**config.mk**
```make
export PLATFORM = asap7
export DESIGN_NAME = comparador_bist
export DESIGN_NICKNAME = d
export VERILOG_FILES = /design/src/rtl/comparador_bist.sv
export SDC_FILE = /design/constraint.sdc
export NUM_CORES = 1
export LEC_CHECK = 0
export BUFFER_PORTS_ARGS = -buffer_cell BUFx2_ASAP7_75t_R
export CAP_MARGIN = 30
export CORE_UTILIZATION = 50
export CORNER = TC
export DETAILED_ROUTE_END_ITERATION = 10
export GPL_TIMING_DRIVEN = 1
export PLACE_DENSITY = 0.79
export SETUP_SLACK_MARGIN = 2.0
export SYNTH_ARGS = -nofsm -noshare
export SYNTH_HDL_FRONTEND = slang
export SYNTH_SLANG_ARGS = --single-unit
```
**constraint.sdc**
```tcl
# times in ps, capacitances in fF
create_clock -name clk -period 380 [get_ports clk]
set_clock_uncertainty 15 [all_clocks]
set_input_delay 19 -clock clk [delete_from_list [all_inputs] [get_ports clk]]
set_output_delay 19 -clock clk [all_outputs]
set_load 2 [all_outputs]
```
**src/rtl/comparador_bist.sv**
```systemverilog
// comparador_bist: exhaustive built-in self-test sequencer for a WIDTH-bit equality comparator.
// Optional feature macro: STOP_ON_FAIL_EN (halt on the first mismatching vector).
`default_nettype none

module comparador_bist #(
  parameter int WIDTH  = 4,
  parameter int SETTLE = 1
) (
  input  logic                 clk,
  input  logic                 rst_n,
  input  logic                 start,
  output logic [WIDTH-1:0]     A_out,
  output logic [WIDTH-1:0]     B_out,
  input  logic                 q_in,
  output logic                 busy,
  output logic                 done,
  output logic                 pass,
  output logic [2*WIDTH:0]     err_count
);

  localparam int IW = 2 * WIDTH;
  localparam int SW = (SETTLE > 1) ? $clog2(SETTLE) : 1;
  localparam logic [IW:0]   ERR_MAX     = {1'b1, {IW{1'b0}}};
  localparam logic [SW-1:0] SETTLE_LAST = SW'(SETTLE - 1);

  typedef enum logic [1:0] {IDLE, APPLY, CHECK, DONE} state_t;

  state_t        state, state_n;
  logic [IW-1:0] idx, idx_n;
  logic [SW-1:0] cnt, cnt_n;
  logic [IW:0]   err_n, err_chk;
  logic          busy_n, done_n, pass_n;
  logic          expected, mismatch, finish;

  // Operands come straight from the registered vector index, so they are registered too.
  assign A_out = idx[IW-1:WIDTH];
  assign B_out = idx[WIDTH-1:0];

  always_ff @(posedge clk or negedge rst_n) begin
    if (!rst_n) begin
      state     <= IDLE;
      idx       <= '0;
      cnt       <= '0;
      err_count <= '0;
      busy      <= 1'b0;
      done      <= 1'b0;
      pass      <= 1'b0;
    end else begin
      state     <= state_n;
      idx       <= idx_n;
      cnt       <= cnt_n;
      err_count <= err_n;
      busy      <= busy_n;
      done      <= done_n;
      pass      <= pass_n;
    end
  end

  always_comb begin
    state_n  = state;
    idx_n    = idx;
    cnt_n    = cnt;
    err_n    = err_count;
    busy_n   = busy;
    done_n   = done;
    pass_n   = pass;
    finish   = 1'b0;
    expected = (A_out == B_out);
    mismatch = (q_in != expected);
    err_chk  = err_count;
    if (mismatch && (err_count != ERR_MAX)) begin
      err_chk = err_count + 1'b1;
    end

    case (state)
      IDLE, DONE: begin
        if (start) begin
          state_n = APPLY;
          idx_n   = '0;
          cnt_n   = '0;
          err_n   = '0;
          busy_n  = 1'b1;
          done_n  = 1'b0;
          pass_n  = 1'b0;
        end
      end
      APPLY: begin
        if (cnt == SETTLE_LAST) begin
          state_n = CHECK;
          cnt_n   = '0;
        end else begin
          cnt_n = cnt + 1'b1;
        end
      end
      CHECK: begin
        err_n = err_chk;
`ifdef STOP_ON_FAIL_EN
        if (mismatch) begin
          finish = 1'b1;
        end
`endif
        if (&idx) begin
          finish = 1'b1;
        end
        if (finish) begin
          // idx is left on the last (or failing) vector so A_out/B_out identify it.
          state_n = DONE;
          busy_n  = 1'b0;
          done_n  = 1'b1;
          pass_n  = (err_chk == '0);
        end else begin
          state_n = APPLY;
          idx_n   = idx + 1'b1;
          cnt_n   = '0;
        end
      end
      default: begin
        state_n = IDLE;
      end
    endcase
  end

endmodule

`default_nettype wire

```
* After elaboration in Yosys (flattened, before gate mapping) *
Cells that the tools add are included.

word-level totals
  memories kept = 0
  bits in latches = 0
  RAM bits = 0
  ROM bits = 0
  register bits = 23
  input port bits = 4

operators by class
  multiply operators = 0
  reduce and logical (&&, ||, !) cells = 11
  eq/ne operators = 10
  bitwise gates (word level) = 0
  divide/modulo/power cells = 0
  $add $sub $neg = 3
  order comparisons = 0
  shifts and indexed selects = 0
  muxes and demuxes = 23

operator list
  operator                                              count
  2-to-1 mux 9 bit                                      2
  case mux 9 bit (2 select lines)                       1
  2-to-1 mux 8 bit                                      2
  case mux 8 bit (2 select lines)                       1
  adder 9 x 1 -> 9 bit (second input constant)          1
  logical NOT 9 bit                                     1
  2-to-1 mux 1 bit                                      9
  inequality test 9 bit (second input constant)         1
  adder 8 x 1 -> 8 bit (second input constant)          1
  inequality test 2 bit (second input constant)         4
  AND reduction 8 bit                                   1
  2-to-1 mux 2 bit                                      3
  case mux 1 bit (2 select lines)                       3
  case mux 2 bit (3 select lines)                       1
  AND reduction 2 bit                                   3
  AND reduction 3 bit                                   2
  equality test 2 bit (second input constant)           2
  equality test 4 bit                                   1
  case mux 1 bit (3 select lines)                       1
  equality test 2 x 1 -> 1 bit (second input constant)  1
  logical NOT 2 bit                                     1
  nonzero test 2 bit                                    1
  OR reduction 2 bit                                    1
  adder 1 bit (second input constant)                   1
  other kinds (2)                                       2

* Logic depth before layout (Yosys ltp) *
Gate-level depths: netlist (run 1).

  depth after elaboration = 7
  mapped depth = 8

* Least setup slack after synthesis (run 1) *
No wires, ideal clock.

  path type = reg-to-reg
  start = register idx[6]
  end = register pass
  path buffers = 0
  stages on the path, launching flop included = 8
  arrival time = 331.6 ps
  slack = 13.8 ps
  clock period less this slack = 366.2 ps
  path through = DFFASRHQNx1 XNOR2x2 AND4x1 XNOR2x2 OR3x1 XNOR2x2 AND5x1 OA211x2

between the ends
  word-level cells in the longest chain between the ends = 7
  elaborated cells on any way between the ends = 12
  classes of those cells = eq/ne: 3; mux: 5; reduce/logical: 4

ends and longest elaborated chain
  item                             RTL line  text
  start, declared                  29        logic [IW-1:0] idx, idx_n;
  start signal, assigned           50        idx <= idx_n;
  equality test 4 bit              68        expected = (A_out == B_out);
  inequality test 1 bit            69        mismatch = (q_in != expected);
  logical AND 1 bit                71        if (mismatch && (err_count != ERR_MAX)) begin
  2-to-1 mux 9 bit                 71
  logical NOT 9 bit                110       pass_n = (err_chk == '0);
  2-to-1 mux 1 bit                 105       if (finish) begin
  case mux 1 bit (2 select lines)  75        case (state)
  end signal, assigned             55        pass <= pass_n;
  end, declared                    17        output logic pass,

Several ways; a longest one is shown, not always the timed one. The select of a mux whose other input is x is not followed.
A chain may end at the register's enable or synchronous reset.

* Worst setup path in the final report (run 1) *
  start = register idx[0]
  end = register pass

Same word-level chain as after synthesis.

==> impl_metrics.json, run 1 <==
{
  "outcome": "finished clean",
  "syn_to_final_growth_pct": 26.4,
  "gp_congestion": 0.505,
  "cp.arrival_ps": 405,
  "setup.worst_path.start": "idx[0]",
  "hpwl_um": 286,
  "crit_required_ps": 411,
  "ys_seq_elements": 22,
  "power_leakage_nw": 20.7,
  "grtUsageTotal_pct": 7.26,
  "first_global_vias": 1429,
  "cts-root-buf": "BUFx2",
  "synthCells": 146,
  "viasPerCell": 6.25,
  "ctsHtreeMaxLevel": 1,
  "grt_max_degree": 23,
  "critPathKind": "flip-flop to flip-flop",
  "r2r_slack_ps": 6,
  "synth_area_um2": 19.7,
  "die-area_um2": 68.5,
  "drc": 0,
  "cap_violations": 0,
  "hold_ws_ps": 1.72,
  "reg2reg_from": "idx[0]",
  "fin_crit_ps": 374,
  "yosysTopAreaCell": "DFFASRHQNx1",
  "rsz0062_at_grt": "no",
  "die_h_um": 8.27,
  "yosysMostFrequentCell": "DFFASRHQNx1",
  "drt_iter0_drc": 36,
  "grt_pass1_wl_um": 625,
  "finalWirelength_um": 388,
  "synth_seq_area_share_pct": 42.4,
  "fin_nets": 209,
  "row_count": 22,
  "io_pins": 24,
  "cts_sinks": 22,
  "max_freq_mhz": 2680,
  "synth_top_flop_cell": "DFFASRHQNx1",
  "async_flop_share_pct": 100,
  "start_util_pct": 53.4,
  "clk_latency_ps": 49,
  "setup_tns_ps": 0,
  "r2r-end": "pass",
  "diodes": 0,
  "cts_buffers": 3,
  "maxSlewViolCount": 0,
  "netlist_top_cells_count": "DFFASRHQNx1 (22), INVx1 (21), AO21x1 (15), OR3x1 (11)",
  "die_w_um": 8.27,
  "vias": 1549,
  "startpoint_type": "flip-flop",
  "netlist_top_cells_area": "DFFASRHQNx1 (42%), AO21x1 (6.7%), XNOR2x2 (5.7%), OR3x1 (4.9%), OAI21x1 (4.7%)",
  "setup_violations": 0,
  "first_pass_iters": 2,
  "p_per_area_nw_per_um2": 8070,
  "endpoint_kind": "flip-flop",
  "endpoint": "pass",
  "final_antenna_net_count": 0,
  "syn_area_per_cell_um2": 0.135,
  "clockBufferDepth": 2,
  "yosysWarnings": 1,
  "clkSlewWorstSetupHoldPaths_ps": 40,
  "cp_max_fo": 5,
  "irDropWorstVdd_v": 0.00210,
  "drive_above_1_share_pct": 33.3,
  "yosysTopAreaCellShare_pct": 42.4,
  "core_area_um2": 36.9,
  "cts_tree": "built",
  "synth_cell_types": 25,
  "tightestPinTransition_ps": 98.3,
  "grt_overflow": 0,
  "timing.slew.headroom_pct": 69.3,
  "hold_violations": 0,
  "period_share_pct": 98.3,
  "fill_cells": 194,
  "worstRegToRegCells": 7,
  "hp-class": "input pin to flip-flop",
  "routedWlPerCell_um": 1.56,
  "port_buffers": 23
}
==> registers in the layout, summed over array words and instances, names as in the netlist <==
name and cells:
err_count 9, idx 8, state 2, busy 1, done 1, pass 1
==> metal layers <==
metal / GRT usage (%) / wire length [um]
M7: 0 / 0
M6: 0 / 0
M2: 15.8 / 142
M3: 15.1 / 200
M5: 2.64 / 14
M4: 1.78 / 32
==> worst max-delay path: stages (launching register included) <==
cell and delay, ps:
DFFASRHQNx1 79, OR3x1 42, OR2x2 32, OR3x1 40
OR4x1 61, AO21x1 36, OR3x1 29, OA211x2 35
==> placed cells by master, fill, tap and decap left out, types with 5 or more instances in the layout <==
| cell type | n |
|---|---|
| AO21x1 | 15 |
| AOI21x1 | 6 |
| BUFx2 | 31 |
| BUFx3 | 11 |
| DFFASRHQNx1 | 22 |
| INVx1 | 21 |
| NAND2x1 | 7 |
| NOR2x1 | 6 |
| OAI21x1 | 8 |
| OR2x2 | 6 |
| OR3x1 | 11 |
| OR4x1 | 5 |
| TIEHIx1 | 22 |
| XNOR2x2 | 7 |
==> report_power, final <==
part	leakage, nW	switching [mW]	internal (mW)
clock	0.443	0.0217	0.0170
combinational	16.1	0.0381	0.0371
sequential	4.14	0.0140	0.0730
total	20.7	0.0738	0.127
==> per-stage QoR <==
| stage | utilization, % | total power [mW] | std cells | cell area (um2) | setup WS [ps] |
|---|---|---|---|---|---|
| global route | 67.5 | 0.207 | 248 | 24.9 | 0.709 |
| CTS | 66.6 | 0.201 | 245 | 24.6 | 6.81 |
| finish | 67.5 | 0.201 | 248 | 24.9 | 6.38 |
| detailed placement | 64.5 | 0.163 | 236 | 23.8 | 7.74 |
| floorplan | - | 0.142 | 167 | 20.6 | 13.8 |
| global placement | 64.5 | 0.163 | 236 | 23.8 | 20.9 |
==> how the worst min path moves through the flow <==
stage | slack, ps | start | cells after the start | endpoint
2_1_floorplan | -17 | rst_n | 0 | busy
3_3_place_gp | 22 | rst_n | 1 | err_count[0]
3_5_place_dp | 22 | rst_n | 1 | err_count[2]
4_1_cts | 3 | start | 4 | state[1]
5_1_grt | 2 | start | 4 | state[1]
6_report | 2 | start | 4 | state[1]
==> final cells by class <==
| cell class | count | area (um2) | share of cell area [%] |
|---|---|---|---|
| repair buffers | 39 | 3.00 | 12.1 |
| inverters | 21 | 0.919 | 3.69 |
| clock buffers | 4 | 0.394 | 1.58 |
| flip-flops and latches | 22 | 8.34 | 33.5 |
| tie cells | 22 | 0.962 | 3.87 |
| multi-input cells | 96 | 9.99 | 40.1 |
| well taps | 44 | 1.28 | 5.16 |
==> kinds of logic after synthesis <==
logic type	after synthesis	synth area share [%]
and+or+nand+nor	49	23.2
other	1	0.222
xor gates and xnor gates	8	6.52
AOI/OAI and AO/OA	39	20.7
DFF	22	42.4
buffers and inverters	27	6.96
==> timing repair <==
item	4_1_cts	5_1_grt
resized for setup	0	1
setup buffers	0	3
endpoints found under the hold margin	26	0
hold buffers	5	0
endpoints found under the setup margin	0	5
No activity file was read; power rests on OpenSTA's default activity.
==> inputs of run 2 (changes only) <==
--- a/config.mk
+++ b/config.mk
@@ -7,6 +7,7 @@
 export LEC_CHECK = 0
 export BUFFER_PORTS_ARGS = -buffer_cell BUFx2_ASAP7_75t_R
 export CAP_MARGIN = 30
+export CORE_ASPECT_RATIO = 1.5
 export CORE_UTILIZATION = 50
 export CORNER = TC
 export DETAILED_ROUTE_END_ITERATION = 10
==> run 2 against run 1 <==
  * Combinational power is essentially flat
  * Sequential power grew 0.7%
  * Cell count grew 4.4%
  * Sequential cell count is the same
  * Global-route usage grew 0.11 points
  * Critical path type unchanged
  * Fmax grew 2.4%
  * Critical endpoint unchanged
  * Worst hold slack gained 6.0 ps
  * Utilization shrank 2.1 points
  * Highest routed layer unchanged
==> impl_metrics.json, run 2 (same netlist as run 1, synthesis figures left out) <==
{
  "hp-class": "input pin to flip-flop",
  "hold_violations": 0,
  "dpl_cell_area_um2": 24.3,
  "p_per_area_nw_per_um2": 8020,
  "reg.largest.list": "err_count: 9 flops, idx: 8 flops, state: 2 flops",
  "layout_commonest_cell": "BUFx2",
  "period_share_pct": 96.0,
  "gp_congestion": 0.524,
  "io_pins": 24,
  "largest_reg_flops": 9,
  "hpwl_um": 314,
  "cp_slowest_cell": "DFFASRHQNx1",
  "grt_overflow": 0,
  "cpMostUsedCell": "XNOR2x2",
  "cp_top_family": "simple AND/OR/NAND/NOR gates",
  "cp.arrival_ps": 384,
  "irDropWorstVdd_v": 0.00403,
  "cap_violations": 0,
  "die_w_um": 7.12,
  "syn_to_final_growth_pct": 27.5,
  "clk_latency_ps": 49,
  "final_antenna_net_count": 0,
  "drt_iter0_drc": 51,
  "cts_sinks": 22,
  "cts-root-buf": "BUFx2",
  "finalWirelength_um": 399,
  "start_util_pct": 51.3,
  "clkSlewWorstSetupHoldPaths_ps": 39,
  "drive_above_1_share_pct": 32.5,
  "cp_max_fo": 10,
  "fin_nets": 208,
  "endpoint_kind": "flip-flop",
  "maxSlewViolCount": 0,
  "power_leakage_nw": 20.4,
  "cts_buffers": 3,
  "power_mw": 0.201,
  "setup_tns_ps": 0,
  "diodes": 0,
  "grt_pass1_wl_um": 642,
  "tightestPinTransition_ps": 97.2,
  "cp_num_buf_inv": 0,
  "crit_path_max_incr_delay_ps": 81,
  "critPathKind": "flip-flop to flip-flop",
  "hold_ws_ps": 7.75,
  "rsz0062_at_grt": "no",
  "die-area_um2": 69.0,
  "first_pass_iters": 2,
  "timing.slew.headroom_pct": 69.6,
  "port_buffers": 23,
  "fin_area_um2": 25.1,
  "setup_violations": 0,
  "outcome": "finished clean",
  "final_cell_mix": "BUFx2 (31), DFFASRHQNx1 (22), TIEHIx1 (22)",
  "crit_chain": "XNOR2x2 -> AND4x1 -> XNOR2x2 -> OR4x1 -> OAI21x1 -> AND5x1 -> OA211x2",
  "cts_tree": "built",
  "startpoint_type": "flip-flop",
  "first_global_vias": 1444,
  "fin_crit_ps": 365,
  "crit_required_ps": 399,
  "die_h_um": 9.68,
  "postCtsResizedCells": 0,
  "clockBufferDepth": 2,
  "core_area_um2": 38.4,
  "viasPerCell": 5.90,
  "max_freq_mhz": 2740,
  "vias": 1528,
  "routedWlPerCell_um": 1.54,
  "ctsHtreeMaxLevel": 1,
  "grtUsageTotal_pct": 7.37,
  "drc": 0,
  "row_count": 28,
  "top_register": "err_count",
  "grt_max_degree": 23
}
run 2: path summary, 6_finish.rpt:
kind / start / end / slack, ps / cells past startpoint
max in group asynchronous: rst_n / err_count[3] / 315 / 4
worst max-delay path: idx[0] / pass / 15 / 7
worst min register to register: done / done / 45 / 1
min in group asynchronous: rst_n / idx[6] / 8 / 4
worst max register to register: idx[0] / pass / 15 / 7
worst min-delay path: start / state[1] / 8 / 4
run 2: cell type report:
type,count,area [um2]
Timing Repair Buffer,38,2.92
Fill cell,215,13.3
Tie cell,22,0.962
Sequential cell,22,8.34
Clock buffer,4,0.394
Multi-Input combinational cell,96,9.93
Inverter,21,0.919
Tap cell,56,1.63
run 2: what timing repair did:
action,CTS,global route
endpoints found under the hold margin,26,0
hold buffers,5,0
setup buffers,0,0
run 2: layer usage:
metal,up-vias,track usage (%),routed length (um)
M7,-,0,0
M6,0,0,0
M5,0,2.76,14
M4,17,1.95,30
M3,83,17.4,229
M2,840,13.2,123
M1,588,-,-
run 2: per-stage QoR:
stage	util, %	worst slack [ps]	instances
2_1_floorplan	-	13.8	167
4_1_cts	65.4	17.0	259
3_5_place_dp	63.4	23.6	250
5_1_grt	65.4	10.2	259
6_report	65.4	15.2	259
3_3_place_gp	63.4	27.4	250
run 2: worst reg2reg max path, stage by stage, from the launching register on:
cell and delay (ps):
DFFASRHQNx1 81, XNOR2x2 36, AND4x1 32, XNOR2x2 50, OR4x1 56, OAI21x1 12, AND5x1 41, OA211x2 27
run 2: where the power goes:
part           switching [mW]  leakage [nW]  internal [mW]
clock network          0.0214         0.443         0.0170
logic                  0.0381          15.8         0.0371
registers              0.0146          4.14         0.0730
==> inputs of run 3 (changes only) <==
--- a/config.mk
+++ b/config.mk
@@ -5,6 +5,7 @@
 export SDC_FILE = /design/constraint.sdc
 export NUM_CORES = 1
 export LEC_CHECK = 0
+export ABC_AREA = 1
 export BUFFER_PORTS_ARGS = -buffer_cell BUFx2_ASAP7_75t_R
 export CAP_MARGIN = 30
 export CORE_ASPECT_RATIO = 1.5
@@ -12,7 +13,7 @@
 export CORNER = TC
 export DETAILED_ROUTE_END_ITERATION = 10
 export GPL_TIMING_DRIVEN = 1
-export PLACE_DENSITY = 0.79
+export PLACE_DENSITY = 0.78
 export SETUP_SLACK_MARGIN = 2.0
 export SYNTH_ARGS = -nofsm -noshare
 export SYNTH_HDL_FRONTEND = slang
==> run 3 against run 2 <==
  * Global-route usage decreased by 0.67 points
  * Power increased by 0.46%
  * Largest power group is now combinational logic
  * Non-clock buffer count decreased by 7
  * Highest routed layer unchanged
  * Design area increased by 11%
  * First-iteration DRC count decreased by 45%
  * Wire length increased by 2.5%
  * Critical endpoint unchanged
  * Count of clock-buffer cells in the layout decreased by 1
  * Clock power decreased by 18%
  * Sequential share of layout area decreased by 3.3 points
  * Cell count increased by 7.3%
  * Critical path depth increased by 2
  * Sequential cell count unchanged
==> impl_metrics.json, run 3 <==
{
  "post_cts.repair.setup_buffers": 0,
  "clockBufferDepth": 2,
  "die_h_um": 10.3,
  "irDropWorstVdd_v": 0.00384,
  "port_buffers": 23,
  "first_global_vias": 1556,
  "worstRegToRegCells": 9,
  "crit_chain": "XNOR2x1 -> NAND2x2 -> OAI21x1 -> AOI21x1 -> XOR2x2 -> NAND2x1 -> NOR2x1 -> NAND2x1 -> OAI21x1",
  "cp_max_fo": 7,
  "grt_pass1_wl_um": 689,
  "drt_iter0_drc": 28,
  "die-area_um2": 77.5,
  "hold_violations": 0,
  "min_to": "idx[7]",
  "hp-class": "input pin to flip-flop",
  "cap_violations": 0,
  "tightestPinTransition_ps": 97.2,
  "ys_seq_elements": 22,
  "io_pins": 24,
  "cts_tree": "built",
  "fin_nets": 223,
  "reg2reg_from": "idx[0]",
  "viasPerCell": 5.49,
  "syn_to_final_growth_pct": 21.3,
  "netlist_top_cells_count": "INVx1 (28), DFFASRHQNx1 (22), NOR2x1 (16), NAND2x1 (12), XOR2x2 (10)",
  "critPathKind": "flip-flop to flip-flop",
  "max_freq_mhz": 2870,
  "clk_latency_ps": 50,
  "yosysMostFrequentCell": "INVx1",
  "synth_cell_types": 32,
  "die_w_um": 7.53,
  "endpoint_kind": "flip-flop",
  "row_count": 30,
  "synthCells": 165,
  "timing.slew.headroom_pct": 69.6,
  "cp_top_family": "flip-flops",
  "drc": 0,
  "fin_crit_ps": 349,
  "r2r-end": "pass",
  "diodes": 0,
  "startpoint_type": "flip-flop",
  "multi_input_area_um2": 12.6,
  "largest_reg_flops": 9,
  "hpwl_um": 333,
  "final_cell_mix": "BUFx2 (31), INVx1 (28), DFFASRHQNx1 (22), TIEHIx1 (22), NOR2x1 (16)",
  "rsz0062_at_grt": "no",
  "final_antenna_net_count": 0,
  "grtUsageTotal_pct": 6.70,
  "cp_slowest_cell": "DFFASRHQNx1",
  "synth_area_um2": 22.9,
  "cp.arrival_ps": 368,
  "reg.largest.list": "err_count: 9 flops, idx: 8 flops, state: 2 flops",
  "fill_cells": 253,
  "drive_above_1_share_pct": 31.2,
  "dpl_worst_slack_ps": 35.1,
  "setup_violations": 0,
  "synth_seq_area_share_pct": 36.3,
  "seqCellArea_um2": 8.34,
  "top_register": "err_count",
  "yosysWarnings": 1,
  "netlist_top_cells_area": "DFFASRHQNx1 (36%), XOR2x2 (7.0%), NOR2x1 (6.1%), INVx1 (5.3%), NAND2x1 (4.6%)",
  "clkSlewWorstSetupHoldPaths_ps": 42,
  "postCtsResizedCells": 0,
  "ctsHtreeMaxLevel": 1,
  "crit_required_ps": 399,
  "dpl_cell_area_um2": 27.2,
  "async_flop_share_pct": 100,
  "power_leakage_nw": 21.5,
  "fin_ws_ps": 31.3,
  "setup_tns_ps": 0,
  "core_area_um2": 44.2,
  "vias": 1526,
  "dp_cells": 269,
  "yosysTopAreaCell": "DFFASRHQNx1",
  "layout_commonest_cell": "BUFx2",
  "gp_congestion": 0.509,
  "maxSlewViolCount": 0,
  "yosysTopAreaCellShare_pct": 36.3,
  "syn_area_per_cell_um2": 0.139,
  "period_share_pct": 91.8,
  "cp_num_buf_inv": 0,
  "synth_top_flop_cell": "DFFASRHQNx1",
  "first_pass_iters": 3,
  "grt_overflow": 0,
  "crit_path_max_incr_delay_ps": 99,
  "outcome": "finished clean",
  "fin_cells": 278,
  "finalWirelength_um": 409,
  "hp-start": "start",
  "cts-root-buf": "BUFx2",
  "start_util_pct": 51.9,
  "cts_sinks": 22,
  "worstHoldPathCells": 4,
  "grt_max_degree": 23,
  "fin_area_um2": 27.8,
  "p_per_area_nw_per_um2": 7260,
  "r2r_slack_ps": 31,
  "routedWlPerCell_um": 1.47,
  "cts_buffers": 3
}
==> run 3: cell count changes after synthesis, sizes merged, moves of 6 or more <==
| cell | delta |
|---|---|
| NOR2 | +14 |
| INV | +13 |
| XOR2 | +10 |
| OR3 | -9 |
| AO21 | -7 |
| NAND3 | +7 |
| NAND2 | +6 |
==> run 3: timing repair <==
| item | 4_1_cts | 5_1_grt |
|---|---|---|
| endpoints found under the hold margin | 29 | 0 |
| hold buffers | 5 | 0 |
| endpoints found under the setup margin | 0 | 0 |
==> run 3: layout make-up <==
cell class                 count  area share, %
multi-input combinational    105           45.3
timing repair buffer          31           8.27
clock inverter                 1          0.262
tap                           60           6.28
tie                           22           3.46
clock buffer                   3          0.785
sequential                    22           29.9
inverter                      34           5.71
==> run 3: worst max-delay path by stage <==
stage	start	end	slack [ps]	depth (start not counted)
3_3_place_gp	idx[0]	pass	37	9
2_1_floorplan	idx[1]	pass	62	9
6_report	idx[0]	pass	31	9
5_1_grt	idx[0]	pass	23	9
3_5_place_dp	idx[0]	pass	35	9
4_1_cts	idx[0]	pass	32	9
==> run 3: worst min-delay path: stages <==
cell and delay, ps:
BUFx2 13, BUFx2 18, AND3x1 29, AOI21x1 10
==> run 3: routing by layer <==
metal | routed length [um] | vias to the layer above | GRT usage [%]
M2 | 130 | 839 | 12.8
M7 | 0 | - | 0
M5 | 14 | 0 | 2.13
M6 | 0 | 0 | 0
M1 | - | 604 | -
M4 | 26 | 16 | 1.68
M3 | 238 | 67 | 15.5
==> run 3: power by group <==
part	switching (mW)	leakage, nW	internal (mW)
sequential	0.0123	3.92	0.0699
combinational	0.0516	17.3	0.0367
clock	0.0223	0.281	0.00933
==> run 3: kinds of logic (layout without fill, tap and decap cells) <==
logic type / Yosys count / in the layout / synth area share, %
simple gates: 52 / 52 / 25.4
compound gates: 38 / 38 / 18.9
buf+inv: 37 / 69 / 8.51
flops: 22 / 22 / 36.3
xor+xnor: 15 / 15 / 10.6
other cells: 1 / 22 / 0.191
==> run 3: through the flow <==
step | hold slack [ps] | total power, mW | util, %
finish | 1.94 | 0.202 | 63.0
global route | 3.23 | 0.210 | 63.0
CTS | 1.93 | 0.203 | 63.0
detailed placement | 22.9 | 0.172 | 61.6
global placement | 22.4 | 0.172 | 61.6
floorplan | -17.2 | 0.151 | -
